<file path="src/rtl/cache_req_master_pkg.sv">
// Shared widths, AXI channel bundles and the command record for the
// cache-side request master.
package cache_req_master_pkg;

   localparam int CHWIDTH       = 1;
   localparam int RKWIDTH       = 1;
   localparam int BGWIDTH       = 2;
   localparam int BKWIDTH       = 2;
   localparam int RWIDTH        = 8;
   localparam int CWIDTH        = 6;
   localparam int AXI_ADDRWIDTH = 32;
   localparam int AXI_IDWIDTH   = 4;
   localparam int AXI_USERWIDTH = 2;
   localparam int AXI_DATAWIDTH = 32;
   localparam int BURST_LENGTH  = 4;
   localparam int BEATW = (BURST_LENGTH > 1) ? $clog2(BURST_LENGTH) : 1;

   typedef struct packed {
      logic [AXI_IDWIDTH-1:0]   id;
      logic [AXI_ADDRWIDTH-1:0] addr;
      logic [AXI_USERWIDTH-1:0] user;
   } axi_a_t;

   typedef struct packed {
      logic [AXI_IDWIDTH-1:0]     id;
      logic [AXI_DATAWIDTH-1:0]   data;
      logic [AXI_DATAWIDTH/8-1:0] strb;
      logic                       last;
      logic [AXI_USERWIDTH-1:0]   user;
   } axi_w_t;

   typedef struct packed {
      logic [AXI_IDWIDTH-1:0]   id;
      logic [AXI_DATAWIDTH-1:0] data;
      logic [1:0]               resp;
      logic                     last;
      logic [AXI_USERWIDTH-1:0] user;
   } axi_r_t;

   typedef struct packed {
      logic [AXI_IDWIDTH-1:0]   id;
      logic [1:0]               resp;
      logic [AXI_USERWIDTH-1:0] user;
   } axi_b_t;

   typedef struct packed {
      logic   ar_valid;
      axi_a_t ar;
      logic   aw_valid;
      axi_a_t aw;
      logic   w_valid;
      axi_w_t w;
      logic   r_ready;
      logic   b_ready;
   } cache_side_request;

   typedef struct packed {
      logic   ar_ready;
      logic   aw_ready;
      logic   w_ready;
      logic   r_valid;
      axi_r_t r;
      logic   b_valid;
      axi_b_t b;
   } cache_side_response;

   typedef struct packed {
      logic                     write;
      logic [CHWIDTH-1:0]       ch;
      logic [RKWIDTH-1:0]       rk;
      logic [BGWIDTH-1:0]       bg;
      logic [BKWIDTH-1:0]       bk;
      logic [RWIDTH-1:0]        row;
      logic [CWIDTH-1:0]        col;
      logic [AXI_IDWIDTH-1:0]   id;
      logic [AXI_USERWIDTH-1:0] user;
   } cmd_t;

   function automatic logic [AXI_ADDRWIDTH-1:0] pack_addr(input cmd_t c);
      return AXI_ADDRWIDTH'({c.ch, c.rk, c.bg, c.bk, c.row, c.col});
   endfunction

endpackage

</file>
<file path="src/rtl/cache_req_master_if.sv">
// Cache-side request/response bus between the request master and the
// memory controller.
interface cache_req_master_if;
   import cache_req_master_pkg::*;

   cache_side_request  cache_req;
   cache_side_response cache_resp;

   modport master (output cache_req, input cache_resp);
   modport slave  (input cache_req, output cache_resp);
endinterface

</file>
<file path="src/rtl/cache_req_master_outstanding_tracker.sv">
// In-flight counter for one direction: issue/complete accounting, full
// flag, underflow pulse and wrapping completion counter.
module cache_req_outstanding_tracker #(
   parameter int MAX_OUT  = 4,
   parameter int CNTWIDTH = 16
) (
   input  logic                clk,
   input  logic                rst_n,
   input  logic                issue,
   input  logic                done,
   output logic                full,
   output logic                pending,
   output logic                underflow,
   output logic [CNTWIDTH-1:0] done_cnt
);
   localparam int OW = $clog2(MAX_OUT + 1);

   logic [OW-1:0] cnt;

   assign full      = (cnt >= OW'(MAX_OUT));
   assign pending   = (cnt != '0);
   assign underflow = done && !pending;

   always_ff @(posedge clk or negedge rst_n) begin
      if (!rst_n) begin
         cnt      <= '0;
         done_cnt <= '0;
      end else begin
         if (issue && !done)
            cnt <= cnt + OW'(1);
         else if (done && !issue && pending)
            cnt <= cnt - OW'(1);
         if (done)
            done_cnt <= done_cnt + CNTWIDTH'(1);
      end
   end
endmodule

</file>
<file path="src/rtl/cache_req_master.sv">
// Cycle-accurate cache-side AXI-style source: one command per idle visit,
// AR or AW+W burst, with completion and protocol-error tracking.
module cache_req_master
   import cache_req_master_pkg::*;
#(
   parameter int MAX_OUTSTANDING = 4,
   parameter int CNTWIDTH        = 16
) (
   input  logic                     clk,
   input  logic                     rst_n,
   input  logic                     cmd_valid,
   output logic                     cmd_ready,
   input  logic                     cmd_write,
   input  logic [CHWIDTH-1:0]       cmd_ch,
   input  logic [RKWIDTH-1:0]       cmd_rk,
   input  logic [BGWIDTH-1:0]       cmd_bg,
   input  logic [BKWIDTH-1:0]       cmd_bk,
   input  logic [RWIDTH-1:0]        cmd_row,
   input  logic [CWIDTH-1:0]        cmd_col,
   input  logic [AXI_IDWIDTH-1:0]   cmd_id,
   input  logic [AXI_USERWIDTH-1:0] cmd_user,
   cache_req_master_if.master       bus,
   output logic                     busy,
   output logic [CNTWIDTH-1:0]      rd_done_cnt,
   output logic [CNTWIDTH-1:0]      wr_done_cnt,
   output logic                     err
);
   localparam logic [1:0] S_IDLE = 2'd0;
   localparam logic [1:0] S_AR   = 2'd1;
   localparam logic [1:0] S_AW   = 2'd2;
   localparam logic [1:0] S_W    = 2'd3;

   logic [1:0]     state;
   logic           live;
   cmd_t           q;
   cmd_t           cmd_in;
   logic [BEATW-1:0] wbeat;
   logic [BEATW:0]   rbeat;
   logic rd_full, wr_full, rd_pend, wr_pend, rd_uf, wr_uf;
   logic cmd_fire, ar_fire, aw_fire, w_fire, w_end;
   logic r_fire, r_end, b_fire, r_short;
   logic unused_resp;

   assign cmd_in = {cmd_write, cmd_ch, cmd_rk, cmd_bg, cmd_bk,
                    cmd_row, cmd_col, cmd_id, cmd_user};

   assign cmd_ready = live && (state == S_IDLE) &&
                      (cmd_write ? !wr_full : !rd_full);
   assign cmd_fire  = cmd_valid && cmd_ready;
   assign ar_fire   = (state == S_AR) && bus.cache_resp.ar_ready;
   // AW only completes together with w_ready, as the controller expects
   assign aw_fire   = (state == S_AW) && bus.cache_resp.aw_ready &&
                      bus.cache_resp.w_ready;
   assign w_fire    = (state == S_W) && bus.cache_resp.w_ready;
   assign w_end     = w_fire && (wbeat == BEATW'(BURST_LENGTH - 1));
   assign r_fire    = live && bus.cache_resp.r_valid;
   assign r_end     = r_fire && bus.cache_resp.r.last;
   assign r_short   = r_end && (rbeat != (BEATW+1)'(BURST_LENGTH - 1));
   assign b_fire    = live && bus.cache_resp.b_valid;
   assign busy      = (state != S_IDLE) || rd_pend || wr_pend;

   always_ff @(posedge clk or negedge rst_n) begin
      if (!rst_n) begin
         state <= S_IDLE;
         live  <= 1'b0;
         q     <= '0;
         wbeat <= '0;
         rbeat <= '0;
         err   <= 1'b0;
      end else begin
         live <= 1'b1;
         unique case (state)
            S_IDLE: if (cmd_fire) begin
               q     <= cmd_in;
               state <= cmd_write ? S_AW : S_AR;
            end
            S_AR: if (ar_fire) state <= S_IDLE;
            S_AW: if (aw_fire) begin
               wbeat <= '0;
               state <= S_W;
            end
            S_W: if (w_fire) begin
               wbeat <= wbeat + BEATW'(1);
               if (w_end) state <= S_IDLE;
            end
            default: state <= S_IDLE;
         endcase
         if (r_end)
            rbeat <= '0;
         else if (r_fire && !(&rbeat))
            rbeat <= rbeat + (BEATW+1)'(1);
         if (r_short || rd_uf || wr_uf)
            err <= 1'b1;
      end
   end

   always_comb begin
      bus.cache_req          = '0;
      bus.cache_req.r_ready  = live;
      bus.cache_req.b_ready  = live;
      bus.cache_req.ar_valid = (state == S_AR);
      bus.cache_req.ar.id    = q.id;
      bus.cache_req.ar.addr  = pack_addr(q);
      bus.cache_req.ar.user  = q.user;
      bus.cache_req.aw_valid = (state == S_AW);
      bus.cache_req.aw.id    = q.id;
      bus.cache_req.aw.addr  = pack_addr(q);
      bus.cache_req.aw.user  = q.user;
      bus.cache_req.w_valid  = (state == S_W);
      bus.cache_req.w.id     = q.id;
      bus.cache_req.w.user   = q.user;
      bus.cache_req.w.data   = AXI_DATAWIDTH'({q.id, wbeat});
      bus.cache_req.w.strb   = '1;
      bus.cache_req.w.last   = (state == S_W) &&
                               (wbeat == BEATW'(BURST_LENGTH - 1));
   end

   assign unused_resp = ^{q.write, bus.cache_resp.r.id,
                          bus.cache_resp.r.data, bus.cache_resp.r.resp,
                          bus.cache_resp.r.user, bus.cache_resp.b};

   cache_req_outstanding_tracker #(
      .MAX_OUT (MAX_OUTSTANDING),
      .CNTWIDTH(CNTWIDTH)
   ) u_rd (
      .clk      (clk),
      .rst_n    (rst_n),
      .issue    (ar_fire),
      .done     (r_end),
      .full     (rd_full),
      .pending  (rd_pend),
      .underflow(rd_uf),
      .done_cnt (rd_done_cnt)
   );

   cache_req_outstanding_tracker #(
      .MAX_OUT (MAX_OUTSTANDING),
      .CNTWIDTH(CNTWIDTH)
   ) u_wr (
      .clk      (clk),
      .rst_n    (rst_n),
      .issue    (aw_fire),
      .done     (b_fire),
      .full     (wr_full),
      .pending  (wr_pend),
      .underflow(wr_uf),
      .done_cnt (wr_done_cnt)
   );
endmodule

</file>
<file path="src/flat_wrapper.sv">
// flat-port wrapper written by rule: the top's interface ports become plain ports
module cache_req_master_flat import cache_req_master_pkg::*;
#(
   parameter int MAX_OUTSTANDING = 4,
   parameter int CNTWIDTH        = 16
)
  (clk, rst_n, cmd_valid, cmd_ready, cmd_write, cmd_ch, cmd_rk, cmd_bg, cmd_bk, cmd_row, cmd_col, cmd_id, cmd_user, busy, rd_done_cnt, wr_done_cnt, err, bus_cache_req, bus_cache_resp);
  cache_req_master_if bus_i ();
  input  logic clk;
  input  logic rst_n;
  input  logic cmd_valid;
  output logic cmd_ready;
  input  logic cmd_write;
  input  logic [CHWIDTH-1:0] cmd_ch;
  input  logic [RKWIDTH-1:0] cmd_rk;
  input  logic [BGWIDTH-1:0] cmd_bg;
  input  logic [BKWIDTH-1:0] cmd_bk;
  input  logic [RWIDTH-1:0] cmd_row;
  input  logic [CWIDTH-1:0] cmd_col;
  input  logic [AXI_IDWIDTH-1:0] cmd_id;
  input  logic [AXI_USERWIDTH-1:0] cmd_user;
  output logic busy;
  output logic [CNTWIDTH-1:0] rd_done_cnt;
  output logic [CNTWIDTH-1:0] wr_done_cnt;
  output logic err;
  output wire logic [$bits(bus_i.cache_req)-1:0] bus_cache_req;
  input wire logic [$bits(bus_i.cache_resp)-1:0] bus_cache_resp;
  assign bus_cache_req = bus_i.cache_req;
  assign bus_i.cache_resp = bus_cache_resp;
  cache_req_master #(.MAX_OUTSTANDING(MAX_OUTSTANDING), .CNTWIDTH(CNTWIDTH)) u_core (.clk(clk), .rst_n(rst_n), .cmd_valid(cmd_valid), .cmd_ready(cmd_ready), .cmd_write(cmd_write), .cmd_ch(cmd_ch), .cmd_rk(cmd_rk), .cmd_bg(cmd_bg), .cmd_bk(cmd_bk), .cmd_row(cmd_row), .cmd_col(cmd_col), .cmd_id(cmd_id), .cmd_user(cmd_user), .bus(bus_i), .busy(busy), .rd_done_cnt(rd_done_cnt), .wr_done_cnt(wr_done_cnt), .err(err));
endmodule
</file>
<file path="config.mk">
export PLATFORM = asap7
export DESIGN_NAME = cache_req_master_flat
export DESIGN_NICKNAME = d
export VERILOG_FILES = /design/src/rtl/cache_req_master_pkg.sv /design/src/rtl/cache_req_master_if.sv /design/src/rtl/cache_req_master_outstanding_tracker.sv /design/src/rtl/cache_req_master.sv /design/src/flat_wrapper.sv
export SDC_FILE = /design/constraint.sdc
export NUM_CORES = 1
export LEC_CHECK = 0
export BUFFER_PORTS_ARGS = -buffer_cell BUFx2_ASAP7_75t_R
export CORE_MARGIN = 2
export CORE_UTILIZATION = 50
export CORNER = BC
export CTS_BUF_LIST = BUFx8_ASAP7_75t_R
export DETAILED_ROUTE_END_ITERATION = 6
export PLACE_DENSITY = 0.86
export RECOVER_POWER = 25
export SKIP_CTS_REPAIR_TIMING = 1
export SLEW_MARGIN = 25
export SYNTH_ARGS = -nofsm -noshare
export SYNTH_HDL_FRONTEND = slang
export SYNTH_SLANG_ARGS = --single-unit
</file>
<file path="constraint.sdc">
# times in ps, capacitances in fF
create_clock -name clk -period 489 [get_ports clk]
set_clock_uncertainty 15 [all_clocks]
set_input_delay 122.25 -clock clk [delete_from_list [all_inputs] [get_ports clk]]
set_output_delay 122.25 -clock clk [all_outputs]
set_load 2 [all_outputs]
</file>
==> reports/results.tsv, run 1 <==
stage	metric	value	unit
status	status	completed	
sta	final setup fails	0	
cells_and_area	Fill cells	562	
setup_path	crit end category	output pin	
floorplan	Chip Height	14.86	um
global_route	vias in the first global route	3739	
job	Max-cap violations	0	
cells_and_area	Design Area, Final	71.91	um^2
route	M2 WL	491	um
synth	Synth Flop Type	DFFASRHQNx1	
cells_and_area	Finished Core Util	63.23	%
setup_path	CP arrival	203	ps
synth	async set-reset flop share out of synthesis	100.0	%
clock_network	Clock Tree Root	BUFx8	
setup_path	worst r2r src	u_core.state[1]	
synth	Avg Synthesized Cell Area	0.1319	um^2
cells_and_area	Non-Filler Instances	708	
placed_design	dpl hpwl	1091	um
placed_design	Routability Congestion	0.5632	
route	Routed Antenna Nets	0	
cells_and_area	Layout Nets	710	
cells_and_area	share of cells above drive strength 1	33.33	%
setup_path	Setup crit end	cmd_ready	
global_route	GRT Total Usage	7.058	%
placed_design	Port Buf Inserts	140	
clock_network	H-tree lvl count	3	
setup_path	WS Path Type	input port to output pin	
global_route	largest net degree at the start of global routing	74	
cells_and_area	Sequential Area	27.67	um^2
sta	Worst Tran Pin Value	125.0	ps
sta	Period Utilization, post-route	69.55	%
clock_network	Clock Latency Late Sink	40	ps
synth	post-synthesis sequential area ratio	46.93	%
setup_path	critical path peak fanout	3	
sta	RSZ-0062 raised after global routing	no	
sta	Final Hold Viols	0	
route	routed len/inst	1.884	um
hold_path	hold path depth	2	
cells_and_area	area of the multi-input gates	20.35	um^2
synth	Unique masters post-synth	30	
floorplan	core area	113.7	um^2
sta	setup_tns	0	ps
clock_network	Max Buffers Root-to-Sink	2	
clock_network	TritonCTS Buffers	9	
synth	Yosys Warn Count	1	
cells_and_area	antenna diode count	0	
global_route	first-pass GRT wire length	2049	um
floorplan	Die Area	220.8	um^2
route	Post-Route WL	1334	um
setup_path	r2r worst-path depth	8	
placed_design	Post-DP Area	69.60	um^2
route	drt pass-1 iters	3	
power	total power	1144	uW
floorplan	Starting Density	51.85	%
power	VDD IR max	7201	uV
power	Leak	0.03288	uW
route	post-route DRC violation count	0	
sta	Max Clock Freq	2940	MHz
route	DR WL M3	577	um
setup_path	Critical R2R Capture	u_core.u_wr.cnt[2]	
floorplan	# IOs	243	
clock_network	CTS tree	done	
global_route	grt total ovfl	0	
setup_path	r2r setup slk	200	ps
clock_network	clock net sink count	73	
route	initial detailed-routing violation count	98	
placed_design	Cells after DPL	690	
route	M4 WL	171	um
synth	Post-Syn Area	58.96	um^2
sta	Slew Limit Fails	0	
power	pwr/cell area	15910	nW/um^2
cells_and_area	synthesis-to-finish area growth	21.96	%
route	DR vias/cell	5.797	
synth	#FFs+latches synth	73	
floorplan	Die W	14.86	um
sta	min cycle time layout	340.1	ps
setup_path	Required @ worst endpoint	352	ps
synth	Synth Instances	447	
floorplan	row count	39	
hold_path	Min-Delay Path Class	flop to flop	
clock_network	Clock transition at path regs	12	ps
setup_path	CP startpoint kind	input port	
route	via count	4104	
setup_path	Critical path origin	cmd_write	
sta	Max-slew headroom	60.93	%
-- kinds of logic after synthesis --
family                   count (synthesis)  share of synthesized area (%)
buffers and inverters                  180                          18.40
AND/OR/NAND/NOR                        103                          16.32
flip-flops                              73                          46.93
AO/OA/AOI/OAI                           61                          10.44
XOR/XNOR                                27                          7.418
other                                    2                         0.1484
adder cells (fa/ha/maj)                  1                         0.3462
-- cell usage after synthesis (all sizes together), types with 2 or more instances --
library cell	number	area, um^2
OR3	13	1.268
AOI211	2	0.3499
AND3	13	1.137
AND2	11	0.9623
OA21	6	0.6124
OAI21	7	0.8165
XNOR2	27	4.374
INV	78	3.412
AND4	5	0.5103
NOR2	36	3.149
AO21	38	3.324
NAND2	6	0.5249
OR2	4	0.3499
AOI21	5	0.5832
OR5	5	0.5978
OR4	8	0.8456
BUF	102	7.436
DFFASRHQN	73	27.67
-- worst min-delay path by stage --
stage | from | endpoint | slack (ps)
6_report | u_core.u_wr.done_cnt[15] | u_core.u_wr.done_cnt[15] | 28
5_1_grt | u_core.u_wr.done_cnt[15] | u_core.u_wr.done_cnt[15] | 31
4_1_cts | u_core.u_wr.done_cnt[15] | u_core.u_wr.done_cnt[15] | 29
3_5_place_dp | u_core.u_wr.done_cnt[15] | u_core.u_wr.done_cnt[15] | 29
3_3_place_gp | u_core.u_wr.done_cnt[15] | u_core.u_wr.done_cnt[15] | 27
2_1_floorplan | u_core.u_wr.done_cnt[15] | u_core.u_wr.done_cnt[15] | 30
-- where the power goes --
group | leakage, uW | internal, uW | total [uW] | switching, uW
clock network | 0.00178 | 97.5 | 181 | 83.9
registers | 0.00848 | 335 | 425 | 90.7
logic | 0.0226 | 264 | 537 | 273
total | 0.0329 | 697 | 1140 | 448
-- final cells by class --
type / instances / area share, %
Multi-Input combinational cell: 192 / 28.30
Timing Repair Buffer: 143 / 14.52
Tap cell: 78 / 3.163
Clock inverter: 6 / 0.5677
Tie cell: 128 / 7.786
Clock buffer: 10 / 2.433
Inverter: 78 / 4.745
Sequential cell: 73 / 38.48
-- metrics by stage --
step | hold WS (ps) | setup WS, ps
floorplan | 30.18 | 178.6
global placement | 26.84 | 150.0
detailed placement | 28.74 | 149.3
CTS | 28.95 | 149.2
global route | 31.01 | 147.1
finish | 28.36 | 148.9
-- critical path, stage by stage --
cell and delay (ps):
BUFx2 13, AND2x2 15, AO21x1 13, AND4x1 22, BUFx2 16
-- per-layer routing --
layer	vias to the layer above	global-route usage, %	part of all wire, %
M1	1524	-	-
M2	2143	14.84	37
M3	336	12.63	43
M4	101	4.068	13
M5	0	3.463	7.0
M6	0	0	0
M7	-	0	0
-- sequential cells by signal (all words and copies together), names as in the netlist --
name                  cells
u_core.err                1
u_core.u_wr.done_cnt     16
u_core.wbeat              2
u_core.u_wr.cnt           3
u_core.live               1
u_core.u_rd.done_cnt     16
u_core.bus.cache_req     26
u_core.state              2
u_core.rbeat              3
u_core.u_rd.cnt           3
-- layout by cell type (no fill, tap or decap), drive strengths merged, types with 4 or more instances in the layout --
cell,instances
AND2,11
AND3,13
AND4,5
AO21,38
AOI21,5
BUF,153
DFFASRHQN,73
INV,84
NAND2,6
NOR2,36
OA21,6
OAI21,7
OR2,4
OR3,13
OR4,8
OR5,5
TIEHI,78
TIELO,50
XNOR2,27
(Power assumes the default switching activity.)
==> inputs of run 2 (changes only) <==
Settings changed: CORE_UTILIZATION 50 to 48, PLACE_DENSITY 0.86 to 0.83.
Clock period 489 ps to 330 ps, I/O delays scaled along.
==> run 2 against run 1 <==
Cell count grew 0.42%. Largest power group unchanged. Critical path depth down 1. Sequential share of layout area down 0.14 points. Register-to-register slack worse by 130 ps. Utilization fell by 2.6 points. First-iteration DRC count up 21%. Die area increased by 3.0%. Critical endpoint is now busy.
==> reports/results.tsv, run 2 (same netlist as run 1, synthesis figures left out) <==
stage	metric	value	unit
power	VDD IR max	12310	uV
sta	min cycle time layout	274.7	ps
route	M4 WL	170	um
power	pwr/cell area	23540	nW/um^2
floorplan	core area	119.0	um^2
hold_path	Min-Delay Path Class	flop to flop	
route	M2 WL	482	um
placed_design	Port Buf Inserts	140	
placed_design	dpl hpwl	1092	um
route	post-route DRC violation count	0	
placed_design	Cells after DPL	695	
setup_path	WS Path Type	flop to output pin	
route	Routed Antenna Nets	0	
status	status	completed	
clock_network	Clock Latency Late Sink	40	ps
floorplan	Starting Density	49.56	%
cells_and_area	Fill cells	576	
setup_path	crit-path cells	AND3x1 > AND4x1 > INVx1 > BUFx2	
job	Max-cap violations	0	
floorplan	Die Area	227.5	um^2
cells_and_area	Sequential Area	27.67	um^2
cells_and_area	antenna diode count	0	
sta	Period Utilization, post-route	83.25	%
sta	setup_tns	0	ps
clock_network	TritonCTS Buffers	9	
route	DR vias/cell	5.729	
sta	final setup fails	0	
placed_design	Post-DP Area	70.04	um^2
setup_path	critical path peak fanout	6	
floorplan	row count	40	
cells_and_area	area of the multi-input gates	20.35	um^2
clock_network	Clock Tree Root	BUFx8	
setup_path	CP arrival	177	ps
setup_path	CP Buf/Inv Count	2	
route	via count	4073	
floorplan	# IOs	243	
sta	Slew Limit Fails	0	
sta	Final Hold Viols	0	
floorplan	Die W	15.08	um
sta	RSZ-0062 raised after global routing	no	
cells_and_area	Layout Nets	711	
setup_path	Critical-path top delay cell	DFFASRHQNx1	
route	DR WL M3	571	um
clock_network	Clock transition at path regs	12	ps
setup_path	Crit path largest cell delay	59	ps
route	drt pass-1 iters	3	
setup_path	CP startpoint kind	flop	
clock_network	CTS tree	done	
floorplan	Chip Height	15.08	um
clock_network	clock net sink count	73	
global_route	vias in the first global route	3850	
route	Post-Route WL	1303	um
cells_and_area	max reg flops	26	
setup_path	CP top delay family	flip-flops	
sta	Max-slew headroom	47.71	%
power	Leak	0.03312	uW
global_route	first-pass GRT wire length	2050	um
sta	Worst Tran Pin Value	167.3	ps
placed_design	Routability Congestion	0.5573	
cells_and_area	most common cell after layout, fill and taps aside	BUFx2	
cells_and_area	Non-Filler Instances	711	
clock_network	H-tree lvl count	3	
clock_network	Max Buffers Root-to-Sink	2	
route	routed len/inst	1.833	um
cells_and_area	share of cells above drive strength 1	33.12	%
setup_path	crit end category	output pin	
cells_and_area	most frequent cells in the layout	BUFx2, INVx1, TIEHIx1, DFFASRHQNx1, TIELOx1	
power	total power	1699	uW
global_route	GRT Total Usage	6.802	%
cells_and_area	Design Area, Final	72.17	um^2
sta	Max Clock Freq	3640	MHz
global_route	grt total ovfl	0	
setup_path	Required @ worst endpoint	233	ps
global_route	largest net degree at the start of global routing	53	
cells_and_area	synthesis-to-finish area growth	22.40	%
route	initial detailed-routing violation count	119	
## run 2: cell types whose count changed in the layout (fill, tap and decap cells not counted), sizes merged
cell,delta
BUF,+2
INV,-1
## run 2: metal layers
layer	global-route usage [%]	part of all wire, %	vias to the layer above
M7	0	0	-
M6	0	0	0
M5	2.503	6.1	0
M4	4.154	13	92
M3	12.41	44	314
M2	14.57	37	2143
M1	-	-	1524
## run 2: power breakdown
group          total, uW  internal [uW]  switching [uW]  leakage (uW)
Combinational        801            394             407        0.0228
Sequential           626            497             129       0.00848
Clock                272            155             117       0.00182
## run 2: final timing paths
kind / slack [ps] / cells past startpoint / startpoint / end
worst min-delay path: 27 / 2 / u_core.u_wr.done_cnt[15] / u_core.u_wr.done_cnt[15]
worst min register to register: 27 / 2 / u_core.u_wr.done_cnt[15] / u_core.u_wr.done_cnt[15]
worst max register to register: 72 / 7 / u_core.state[0] / u_core.u_wr.cnt[2]
worst max-delay path: 55 / 4 / u_core.u_rd.cnt[0] / busy
max in group asynchronous: 148 / 2 / rst_n / u_core.u_wr.cnt[1]
min in group asynchronous: 38 / 1 / rst_n / u_core.bus.cache_req[11]
## run 2: final cells by class
| type | count | share of cell area, % |
|---|---|---|
| clock inverters | 5 | 0.3838 |
| inverters | 78 | 4.727 |
| repair buffers | 144 | 14.69 |
| clock buffers | 11 | 2.667 |
| well taps | 80 | 3.232 |
| multi-input cells | 192 | 28.20 |
| flip-flops and latches | 73 | 38.34 |
| tie cells | 128 | 7.758 |
## run 2: worst register-to-register path, stage by stage, from the launching register on
cell and delay, ps:
DFFASRHQNx1 65, AND4x1 50, NAND2x1 16, FAx1 28
INVx1 13, OR3x1 20, OA211x2 25, OR3x1 20
## run 2: stage by stage
step	utilization, %	worst slack, ps	hold slack (ps)
detailed placement	58.87	46.97	27.07
global placement	58.87	51.55	26.88
global route	60.66	50.74	28.82
finish	60.66	55.28	27.19
CTS	60.72	55.52	27.57
floorplan	-	72.42	30.18
==> inputs of run 3 (changes only) <==
Settings changed: CORE_UTILIZATION 48 to 44, PLACE_DENSITY 0.83 to 0.81.
Clock period 330 ps to 250 ps, I/O delays scaled along.
==> run 3 against run 2 <==
Utilization down 4.1 points. Cell count up 2.5%. Global-route usage down 0.28 points. Via count up 2.8%. Die area up 6.6%. Flip-flop and latch count unchanged. Setup slack worse by 48 ps. Largest cell class unchanged. Largest power group unchanged.
==> reports/results.tsv, run 3 (same netlist as run 1, synthesis figures left out) <==
stage	metric	value	unit
hold_path	Min-Delay Path Class	input port to flop	
floorplan	core area	130.4	um^2
cells_and_area	most frequent cells in the layout	BUFx2, INVx1, TIEHIx1, DFFASRHQNx1, TIELOx1	
route	DR vias/cell	5.743	
setup_path	CP startpoint kind	flop	
sta	worst hold slack	19.49	ps
power	Leak	0.03487	uW
route	routed len/inst	1.850	um
status	status	completed	
cells_and_area	share of cells above drive strength 1	34.88	%
setup_path	Crit path largest cell delay	51	ps
floorplan	Die W	15.58	um
sta	RSZ-0062 raised after global routing	no	
floorplan	row count	42	
route	initial detailed-routing violation count	119	
sta	setup_tns	0	ps
setup_path	Critical-path top delay cell	DFFASRHQNx1	
sta	Final Hold Viols	0	
setup_path	crit end category	output pin	
setup_path	CP top delay family	simple AND/OR/NAND/NOR gates	
sta	final setup margin	7.193	ps
route	Post-Route WL	1349	um
setup_path	crit-path cells	AND3x2 > AND4x1 > INVx1 > BUFx2	
global_route	largest net degree at the start of global routing	74	
placed_design	dpl hpwl	1116	um
sta	final setup fails	0	
sta	Max Clock Freq	4119	MHz
clock_network	H-tree lvl count	3	
setup_path	CP arrival	165	ps
route	drt pass-1 iters	3	
placed_design	Placement Setup Slack	8.550	ps
sta	Worst Tran Pin Value	265.6	ps
floorplan	Die Area	242.6	um^2
route	via count	4187	
cells_and_area	Layout Nets	725	
clock_network	clock net sink count	73	
power	VDD IR max	8587	uV
global_route	first-pass GRT wire length	2070	um
sta	Slew Limit Fails	0	
setup_path	WS Path Type	flop to output pin	
cells_and_area	most common cell after layout, fill and taps aside	BUFx2	
cells_and_area	synthesis-to-finish area growth	25.22	%
clock_network	TritonCTS Buffers	9	
setup_path	critical path peak fanout	5	
sta	Max-slew headroom	17.00	%
cells_and_area	Finished Core Util	56.61	%
cells_and_area	antenna diode count	0	
floorplan	# IOs	243	
floorplan	Starting Density	45.20	%
placed_design	Port Buf Inserts	140	
clock_network	Clock Latency Late Sink	40	ps
cells_and_area	max reg flops	26	
route	post-route DRC violation count	0	
floorplan	Chip Height	15.58	um
clock_network	CTS tree	done	
clock_network	Clock transition at path regs	13	ps
clock_network	Clock Tree Root	BUFx8	
route	Routed Antenna Nets	0	
global_route	grt total ovfl	0	
power	pwr/cell area	30820	nW/um^2
job	Max-cap violations	0	
sta	min cycle time layout	242.8	ps
placed_design	Routability Congestion	0.5738	
setup_path	Required @ worst endpoint	173	ps
global_route	GRT Total Usage	6.522	%
setup_path	CP Buf/Inv Count	2	
global_route	vias in the first global route	3904	
clock_network	Max Buffers Root-to-Sink	2	
sta	Period Utilization, post-route	97.12	%
[run 3: cell types whose count changed in the layout (fill, tap and decap cells not counted), sizes merged]
cell  change
BUF      +13
INV       +1
[run 3: power breakdown]
group	internal [uW]	switching (uW)	total, uW
sequential	656	151	807
clock	188	156	344
combinational	555	570	1120
total	1400	877	2280
[run 3: worst register-to-register path, stage delays in order, from the launching register on]
cell,delay [ps]
DFFASRHQNx1,49
OR4x1,32
OR4x2,35
OR5x2,44
OR5x1,38
XNOR2x1,10
[run 3: final cells by class]
type	instances	area (um^2)
clock buffer	10	1.750
clock inverter	6	0.3353
fill	654	56.60
inverter	78	3.426
multi-input combinational	192	20.48
sequential	73	27.67
tap	84	2.449
tie	128	5.599
timing repair buffer	158	12.12
[run 3: per-layer routing]
layer,track usage [%],up-vias,routed length (um)
M7,0,-,0
M6,0,0,0
M5,2.799,0,84
M4,3.322,103,171
M3,12.15,318,590
M2,13.86,2214,502
M1,-,1552,-
[run 3: metrics by stage]
| stage | power [uW] | area [um^2] | cells |
|---|---|---|---|
| after floorplan | 1645 | 64.49 | 573 |
| after global placement | 1915 | 71.34 | 709 |
| after detailed placement | 1936 | 71.34 | 709 |
| after CTS | 2281 | 73.42 | 725 |
| after global routing | 2366 | 73.83 | 729 |
| final | 2276 | 73.83 | 729 |
[run 3: path summary, 6_finish.rpt]
| path | cells after the start | from | to | slack [ps] |
|---|---|---|---|---|
| worst max-delay path | 4 | u_core.u_wr.cnt[2] | busy | 7 |
| max in group asynchronous | 2 | rst_n | u_core.u_rd.cnt[2] | 98 |
| worst min-delay path | 2 | cmd_user[1] | u_core.bus.cache_req[3] | 19 |
| min in group asynchronous | 2 | rst_n | u_core.bus.cache_req[11] | 62 |
| worst min register to register | 2 | u_core.u_wr.done_cnt[15] | u_core.u_wr.done_cnt[15] | 27 |
| worst max register to register | 5 | u_core.u_wr.done_cnt[2] | u_core.u_wr.done_cnt[15] | 14 |
